**src/rtl/cpu_pkg.sv**
```systemverilog
// Shared definitions for the CPU front end.
// Contents:
//   fetch_state_t : fetch FSM states {REQ, WAIT, HOLD, DRAIN}
//   OPC_W         : opcode width
//   OPC_BRANCH    : branch opcode value
//   field positions for the 16-bit instruction format
//   is_branch()   : opcode classification helper
package cpu_pkg;

    typedef enum logic [1:0] {
        REQ   = 2'd0,
        WAIT  = 2'd1,
        HOLD  = 2'd2,
        DRAIN = 2'd3
    } fetch_state_t;

    localparam int OPC_W = 4;
    localparam logic [OPC_W-1:0] OPC_BRANCH = 4'b0111;

    // Instruction field positions: opcode | rd | rs | rt/imm
    localparam int OPC_MSB = 15;
    localparam int OPC_LSB = 12;
    localparam int RD_MSB  = 11;
    localparam int RD_LSB  = 8;
    localparam int RS_MSB  = 7;
    localparam int RS_LSB  = 4;
    localparam int RT_MSB  = 3;
    localparam int RT_LSB  = 0;

    function automatic logic is_branch(input logic [OPC_W-1:0] opc);
        return (opc == OPC_BRANCH);
    endfunction

endpackage

```
**src/rtl/fetch_pc_reg.sv**
```systemverilog
// Program counter register for the fetch stage.
// Ports:
//   clk_i, rst_i : clock and synchronous active-high reset (pc -> 0)
//   load_i       : load load_addr_i (redirect); has priority over inc_i
//   load_addr_i  : redirect target
//   inc_i        : advance to next word address, wrapping modulo 2^ADDR_W
//   pc_o         : current pc
module fetch_pc_reg #(
    parameter int ADDR_W = 8
) (
    input  logic              clk_i,
    input  logic              rst_i,
    input  logic              load_i,
    input  logic [ADDR_W-1:0] load_addr_i,
    input  logic              inc_i,
    output logic [ADDR_W-1:0] pc_o
);

    logic [ADDR_W-1:0] pc_q;
    logic [ADDR_W-1:0] pc_d;

    // Next-pc selection: redirect beats increment; increment wraps naturally
    always_comb begin
        pc_d = pc_q;
        if (load_i) begin
            pc_d = load_addr_i;
        end else if (inc_i) begin
            pc_d = pc_q + ADDR_W'(1);
        end else begin
            pc_d = pc_q;
        end
    end

    // PC state register
    always_ff @(posedge clk_i) begin
        if (rst_i) begin
            pc_q <= '0;
        end else begin
            pc_q <= pc_d;
        end
    end

    assign pc_o = pc_q;

endmodule

```
**src/rtl/instr_fetch_checker.sv**
```systemverilog
// Protocol checker for the fetch stage memory interface.
// Ports:
//   clk, rst   : clock and synchronous reset
//   imem_valid : read-data valid from instruction memory
//   state_i    : current fetch FSM state
// Flags read data arriving when no read can be outstanding.
module instr_fetch_checker
    import cpu_pkg::*;
(
    input logic         clk,
    input logic         rst,
    input logic         imem_valid,
    input fetch_state_t state_i
);

    a_valid_only_when_outstanding: assert property (
        @(posedge clk) disable iff (rst)
        imem_valid |-> (state_i == WAIT || state_i == DRAIN)
    );

endmodule

```
**src/rtl/instr_fetch.sv**
```systemverilog
// Instruction fetch stage.
// Owns the PC, issues one word read at a time to instruction memory,
// holds the returned instruction for decode and redirects on flush.
// Ports:
//   clk, rst              : clock, synchronous active-high reset
//   imem_req / imem_addr  : one-cycle read request at pc
//   imem_valid/imem_rdata : read return, exactly once per request
//   instr_valid/instr_ready : handshake to decode
//   instr, opcode, instr_pc : held instruction, its opcode and fetch address
//   flush / flush_target  : redirect from execute (highest priority)
module instr_fetch
    import cpu_pkg::*;
#(
    parameter int ADDR_W  = 8,
    parameter int INSTR_W = 16
) (
    input  logic               clk,
    input  logic               rst,
    output logic               imem_req,
    output logic [ADDR_W-1:0]  imem_addr,
    input  logic               imem_valid,
    input  logic [INSTR_W-1:0] imem_rdata,
    output logic               instr_valid,
    input  logic               instr_ready,
    output logic [INSTR_W-1:0] instr,
    output logic [OPC_W-1:0]   opcode,
    output logic [ADDR_W-1:0]  instr_pc,
    input  logic               flush,
    input  logic [ADDR_W-1:0]  flush_target
);

    fetch_state_t       state_q, state_d;
    logic [INSTR_W-1:0] instr_q, instr_d;
    logic [ADDR_W-1:0]  instr_pc_q, instr_pc_d;
    logic               instr_valid_q, instr_valid_d;
    logic [ADDR_W-1:0]  pc_s;
    logic               pc_inc_s;

    fetch_pc_reg #(.ADDR_W(ADDR_W)) u_pc (
        .clk_i       (clk),
        .rst_i       (rst),
        .load_i      (flush),
        .load_addr_i (flush_target),
        .inc_i       (pc_inc_s),
        .pc_o        (pc_s)
    );

    // Fetch FSM next state and instruction register update
    always_comb begin
        state_d       = state_q;
        instr_d       = instr_q;
        instr_pc_d    = instr_pc_q;
        instr_valid_d = instr_valid_q;
        pc_inc_s      = 1'b0;
        case (state_q)
            REQ: begin
                // The request goes out this cycle regardless; a flush leaves it in flight
                if (flush) begin
                    state_d = DRAIN;
                end else begin
                    state_d = WAIT;
                end
            end
            WAIT: begin
                if (flush) begin
                    state_d = imem_valid ? REQ : DRAIN;
                end else if (imem_valid) begin
                    instr_d       = imem_rdata;
                    instr_pc_d    = pc_s;
                    instr_valid_d = 1'b1;
                    pc_inc_s      = 1'b1;
                    state_d       = HOLD;
                end else begin
                    state_d = WAIT;
                end
            end
            HOLD: begin
                // Flush wins over a same-cycle consume
                if (flush || instr_ready) begin
                    instr_valid_d = 1'b0;
                    state_d       = REQ;
                end else begin
                    state_d = HOLD;
                end
            end
            DRAIN: begin
                // A stale return arriving with a new flush still retires the
                // outstanding read, so waiting longer would deadlock
                if (imem_valid) begin
                    state_d = REQ;
                end else begin
                    state_d = DRAIN;
                end
            end
            default: begin
                state_d       = REQ;
                instr_valid_d = 1'b0;
            end
        endcase
    end

    // FSM and instruction holding registers
    always_ff @(posedge clk) begin
        if (rst) begin
            state_q       <= REQ;
            instr_q       <= '0;
            instr_pc_q    <= '0;
            instr_valid_q <= 1'b0;
        end else begin
            state_q       <= state_d;
            instr_q       <= instr_d;
            instr_pc_q    <= instr_pc_d;
            instr_valid_q <= instr_valid_d;
        end
    end

    assign imem_req    = (state_q == REQ) && !rst;
    assign imem_addr   = pc_s;
    assign instr_valid = instr_valid_q;
    assign instr       = instr_q;
    assign opcode      = instr_q[INSTR_W-1 -: OPC_W];
    assign instr_pc    = instr_pc_q;

    instr_fetch_checker u_chk (
        .clk        (clk),
        .rst        (rst),
        .imem_valid (imem_valid),
        .state_i    (state_q)
    );

endmodule
```
**config.mk**
```make
export PLATFORM = ihp-sg13g2
export DESIGN_NAME = instr_fetch
export DESIGN_NICKNAME = d
export VERILOG_FILES = /design/src/rtl/cpu_pkg.sv /design/src/rtl/fetch_pc_reg.sv /design/src/rtl/instr_fetch_checker.sv /design/src/rtl/instr_fetch.sv
export SDC_FILE = /design/constraint.sdc
export NUM_CORES = 1
export LEC_CHECK = 0
export ABC_AREA = 0
export BUFFER_PORTS_ARGS = -buffer_cell sg13g2_buf_1
export CAP_MARGIN = 20
export CORE_UTILIZATION = 48
export CTS_BUF_LIST = sg13g2_buf_4 sg13g2_buf_8
export CTS_CLUSTER_SIZE = 8
export DETAILED_ROUTE_END_ITERATION = 7
export PLACE_DENSITY = 0.78
export SYNTH_ARGS = -nofsm -noshare
export SYNTH_HDL_FRONTEND = slang
export SYNTH_SLANG_ARGS = --single-unit
```
**constraint.sdc**
```tcl
create_clock -name clk -period 1.66 [get_ports clk]
set_input_delay 0.166 -clock clk [delete_from_list [all_inputs] [get_ports clk]]
set_output_delay 0.166 -clock clk [all_outputs]
set_load 0.005 [all_outputs]
```
==> results of run 1 <==
final cells by class:
cell class                 instances  area [um^2]
sequential                        35         1710
tie                               35          254
timing repair buffer              80          582
clock inverter                     5         27.2
fill                             327         2060
inverter                           7         38.1
multi-input combinational        124         1110
clock buffer                       9          131
state kept, by name, summed over array words and instances (netlist names):
signal       flops
instr_pc         8
u_pc.pc_o        8
state_q          2
instr           16
instr_valid      1
through the flow:
stage | hold slack [ns] | total power [uW] | setup WS, ns
floorplan | 0.268 | 1270 | 0.701
global placement | 0.285 | 1320 | 0.495
detailed placement | 0.290 | 1320 | 0.432
CTS | 0.103 | 1730 | 0.425
global route | 0.0943 | 1780 | 0.287
finish | 0.115 | 1720 | 0.432
worst paths after layout:
| path | startpoint | end | slack (ns) |
|---|---|---|---|
| max reg2reg | state_q[0] | instr[5] | 0.43 |
| min | imem_rdata[13] | instr[13] | 0.11 |
| max | state_q[0] | instr[5] | 0.43 |
| min reg2reg | instr[10] | instr[10] | 0.30 |
layer usage:
metal / vias up / global-route usage
Metal4: 0 / 0
Metal3: 18 / 0.0945
Metal5: - / 0
Metal2: 610 / 0.190
Metal1: 808 / -
cells by family (layout without fill, tap and decap cells):
group                     after synthesis  count (layout)  share of synthesized area
and+or+nand+nor                        73              73                      0.201
AOI/OAI and AO/OA                      44              44                      0.135
DFF                                    35              35                      0.574
buffers and inverters                  21             101                     0.0516
xor gates and xnor gates                6               6                     0.0292
other                                   1              35                    0.00243
muxes                                   1               1                    0.00608
layout by cell type, fill, tap and decap left out:
cell,netlist,layout
nor2_2,1,1
nand2b_1,2,2
a22oi_1,3,3
xnor2_1,5,5
nand3_1,1,1
nor3_1,3,3
nor4_2,3,3
mux2_1,1,1
inv_1,7,12
dfrbpq_1,35,35
nor2_1,4,4
buf_2,4,1
o21ai_1,8,8
xor2_1,1,1
a21oi_1,33,33
nand2_1,56,56
or3_1,1,1
nand3b_1,1,1
tiehi,1,35
and2_1,1,1
buf_4,1,9
buf_1,9,79
worst max-delay path: stages, from the launching register on:
cell,delay [ns]
dfrbpq_1,0.22
nand3b_1,0.13
buf_1,0.15
buf_2,0.15
nor2_2,0.10
buf_1,0.19
nand2_1,0.09
a21oi_1,0.07
power by group through the flow:
stage	registers, uW	logic (uW)	clock network [uW]
6_report	1200	117	403
5_1_grt	1200	135	448
4_1_cts	1200	118	413
3_5_place_dp	1210	116	0
3_3_place_gp	1210	114	0
2_1_floorplan	1210	67.5	0
==> flow_summary.yaml, run 1 <==
power_and_ir_drop:
  clkPwrFrac: 0.235
  leakagePower_uw: 0.140
  power_switching_uw: 283
  intPower_uw: 1430
  ir_drop_mv: 4.97
  pwr-share-seq: 0.697
  pwr-share-comb: 0.068
  swShare: 0.165
  power.density_mw_per_mm2: 445
routing:
  drt-metal2-wl_mm: 3.56
  drc: 0
  wl_per_cell_um: 20.3
  firstDrtPassIters: 4
  ant_nets: 0
  routed_wl_mm: 6.00
  viasPerCell: 4.87
  num_vias: 1436
  metal4_length_um: 93
  drt_iter0_drc: 42
  wl_metal3_mm: 2.34
  top_layer: "Metal4"
floorplanning:
  core_mm2: 0.00591
  taps: 0
  rows: 20
  fp.dieH_um: 114
  die_x_um: 114
  die-area_mm2: 0.0130
  io_pins: 67
  initial_utilization: 0.505
timing:
  setup_viol: 0
  clock.fmax_mhz: 815
  finalCriticalPeriod_ns: 1.23
  fin_skew_ns: 0.00327
  finalMaxSlewViolations: 0
  rsz0062_at_grt: "no"
  timing.slew.headroom: 0.924
  drv_fanout: 0
  worst_pin_slew_ns: 0.192
  hold_violations: 0
  post-route-period-util: 0.739
  tns_ns: 0
synth:
  ys.flop_type: "dfrbpq_1"
  synthCells: 181
  ys_seq_area_frac: 0.574
  ys_ff_latch: 35
  ys_types: 22
  ys_top_cells_by_area: "dfrbpq_1, nand2_1, a21oi_1"
  synth_most_common_cell: "nand2_1"
  synth_top_area_frac: 0.574
  yosys-top-cells-count: "nand2_1, dfrbpq_1, a21oi_1"
  yosys_warnings: 1
  netlist_area_mm2: 0.00299
  yosysTopAreaCell: "dfrbpq_1"
  syn_area_per_cell_um2: 16.5
clock_network:
  root_buffer: "buf_4"
  clk_pin_slew_ns: 0.04
  cts_sinks: 35
  cts_tree: "done"
  clock_latency_ns: 0.22
  cts_setup_buffers: 0
  ctsHtreeMaxLevel: 3
  hold_buffers: 0
  clockBufferDepth: 2
  cts_resized: 0
  cts_buffers: 9
worst_hold_path:
  worstHoldPathType: "in -> reg"
  whs_path_depth: 3
worst_setup_path:
  critical_path_peak_fanout: 8
  crit_type: "reg -> reg"
  cp-end-kind: "flop"
  start_kind: "flop"
  cp_data_required_time_ns: 1.75
  r2r_cells: 7
  worstPathArrival_ns: 1.31
global_route:
  grt_pass1_vias: 1524
  antenna_found_initial: 0
  grt_max_degree: 9
  grt_pass1_wl_mm: 9.57
  overflow: 0
  track_usage: 0.0683
placement:
  portBuffers: 66
  globalplace.congestion: 0.493
  hpwl_mm: 4.76
  dp_cells: 281
  postPlaceCellArea_mm2: 0.00370
flow_run:
  drv_cap: 0
finish:
  fin_area_mm2: 0.00386
  fin_nets: 321
  final_util: 0.652
  drive_gt1_frac: 0.0475
  syn_to_final_growth_pct: 29.2
  diodes: 0
  fin_cells: 295
run_status:
  status: "finished, final reports clean"
(Power assumes the default switching activity.)
==> inputs of run 2 (changes only) <==
Settings changed: ABC_AREA 0 to 1, PLACE_DENSITY 0.78 to 0.79.
Clock period 1.66 ns to 1.15 ns, I/O delays scaled along.
==> flow_summary.yaml, run 2 <==
routing:
  viasPerCell: 4.88
  num_vias: 1464
  ant_nets: 0
  firstDrtPassIters: 5
  drc: 0
  drt_iter0_drc: 85
  routed_wl_mm: 5.96
  wl_per_cell_um: 19.9
finish:
  mostFrequentLayoutCells: "buf_1, dfrbpq_1, tiehi"
  final_common_cell: "buf_1"
  final_util: 0.657
  fin_nets: 326
  largest_reg_flops: 16
  drive_gt1_frac: 0.0767
  fin_area_mm2: 0.00386
  diodes: 0
  syn_to_final_growth_pct: 30.9
  fillerInstances: 319
worst_setup_path:
  cpLargestDelayFamily: "simple AND/OR/NAND/NOR gates"
  r2r_end: "u_pc.pc_o[7]"
  r2r_cells: 7
  cp_slowest_cell: "dfrbpq_1"
  critical_path_peak_fanout: 5
  rrSetupSlack_ns: 0.10
  cp_data_required_time_ns: 1.25
  cp_cell_sequence: "nand2_2 -> nor3_2 -> nand4_1 -> nand2_1 -> nand2_2 -> nand2_2 -> a21oi_2"
  reg2reg_from: "u_pc.pc_o[0]"
  cp-end-kind: "flop"
  worstPathArrival_ns: 1.15
  cp_slowest_stage_delay_ns: 0.25
  crit_buf_inv: 0
  crit_type: "reg -> reg"
  start_kind: "flop"
  crit_top_cell: "nand2_2"
power_and_ir_drop:
  pwr-share-comb: 0.075
  swShare: 0.167
  intPower_uw: 2100
  power.density_mw_per_mm2: 653
  pwr-share-seq: 0.696
  clkPwrFrac: 0.229
  ir_drop_mv: 5.28
  power_switching_uw: 421
  leakagePower_uw: 0.140
timing:
  setup_viol: 0
  clock.fmax_mhz: 955
  post-route-period-util: 0.911
  worst_pin_slew_ns: 0.181
  finalMaxSlewViolations: 0
  hold_violations: 0
  tns_ns: 0
  rsz0062_at_grt: "no"
  finalCriticalPeriod_ns: 1.05
  fin_skew_ns: 0.00134
  timing.slew.headroom: 0.928
  drv_fanout: 0
global_route:
  grt_pass1_vias: 1554
  grt_max_degree: 9
  track_usage: 0.0699
  grt_pass1_wl_mm: 9.57
  overflow: 0
  antenna_found_initial: 0
placement:
  postPlaceCellArea_mm2: 0.00367
  portBuffers: 66
  globalplace.congestion: 0.496
  hpwl_mm: 4.82
synth:
  synthCells: 181
  synth_top_area_frac: 0.581
  ys_seq_area_frac: 0.581
  yosys_warnings: 1
  yosysTopAreaCell: "dfrbpq_1"
  synth_most_common_cell: "dfrbpq_1"
  yosys-top-cells-count: "dfrbpq_1, a21oi_1, inv_1"
  syn_area_per_cell_um2: 16.3
  ys_top_cells_by_area: "dfrbpq_1, a21oi_1, o21ai_1"
  ys_ff_latch: 35
  ys_types: 25
  netlist_area_mm2: 0.00295
  ys.flop_type: "dfrbpq_1"
floorplanning:
  rows: 20
  die_x_um: 113
  io_pins: 67
  die-area_mm2: 0.0129
  core_mm2: 0.00588
  fp.dieH_um: 113
  taps: 0
  initial_utilization: 0.502
clock_network:
  clockBufferDepth: 2
  clock_latency_ns: 0.22
  cts_buffers: 9
  cts_sinks: 35
  hold_buffers: 0
  clk_pin_slew_ns: 0.04
  cts_tree: "done"
  ctsHtreeMaxLevel: 3
  root_buffer: "buf_4"
flow_run:
  drv_cap: 0
worst_hold_path:
  min_from: "imem_rdata[11]"
  hold-path-endpoint: "instr[11]"
  whs_path_depth: 3
  worstHoldPathType: "in -> reg"
run_status:
  status: "finished, final reports clean"
## run 2: power groups by stage
stage               Clock, uW  Sequential (uW)  Combinational [uW]
global placement            0             1770                 182
global route              655             1760                 219
finish                    578             1750                 189
CTS                       601             1750                 188
detailed placement          0             1770                 187
floorplan                   0             1770                 105
## run 2: worst max path at each step
stage,start,endpoint,slack [ns],cells past startpoint
6_report,u_pc.pc_o[0],u_pc.pc_o[7],0.10,7
5_1_grt,state_q[0],instr[13],0.01,6
4_1_cts,state_q[0],instr[4],0.02,6
3_5_place_dp,state_q[0],instr[4],0.04,6
3_3_place_gp,flush,instr[4],0.09,8
2_1_floorplan,u_pc.pc_o[0],u_pc.pc_o[7],0.23,7
## run 2: cell type report
cell class	count	area [um^2]	area share
multi-input combinational	102	947	0.245
clock buffer	9	131	0.0338
tie	35	254	0.0658
timing repair buffer	85	626	0.162
sequential	35	1710	0.444
inverter	29	161	0.0418
clock inverter	5	27.2	0.00705
## run 2: per-layer routing
layer	routed length, um	up-vias	GRT usage
Metal5	0	-	0
Metal4	85	0	0
Metal3	2590	17	0.107
Metal2	3280	625	0.181
Metal1	-	822	-
## run 2: kinds of logic after synthesis
logic type / synth area share
flops: 0.581
compound gates: 0.207
xor+xnor: 0.00984
buf+inv: 0.0966
other cells: 0.00246
simple gates: 0.103
## run 2: tightest hold or removal path, stage by stage
cell and delay [ns]:
buf_1 0.05, inv_1 0.03, a21oi_1 0.04
## run 2: through the flow
step,hold WS [ns],total power [uW],setup WS (ns),cells
2_1_floorplan,0.174,1870,0.234,215
3_3_place_gp,0.273,1950,0.0948,282
3_5_place_dp,0.274,1960,0.0378,282
4_1_cts,0.0357,2540,0.0213,296
5_1_grt,0.0317,2630,0.0116,300
6_report,0.0482,2520,0.103,300
## run 2: timing repair
action	CTS	global route
endpoints found under the setup margin	0	17
setup buffers	0	4
gates resized for setup	0	3
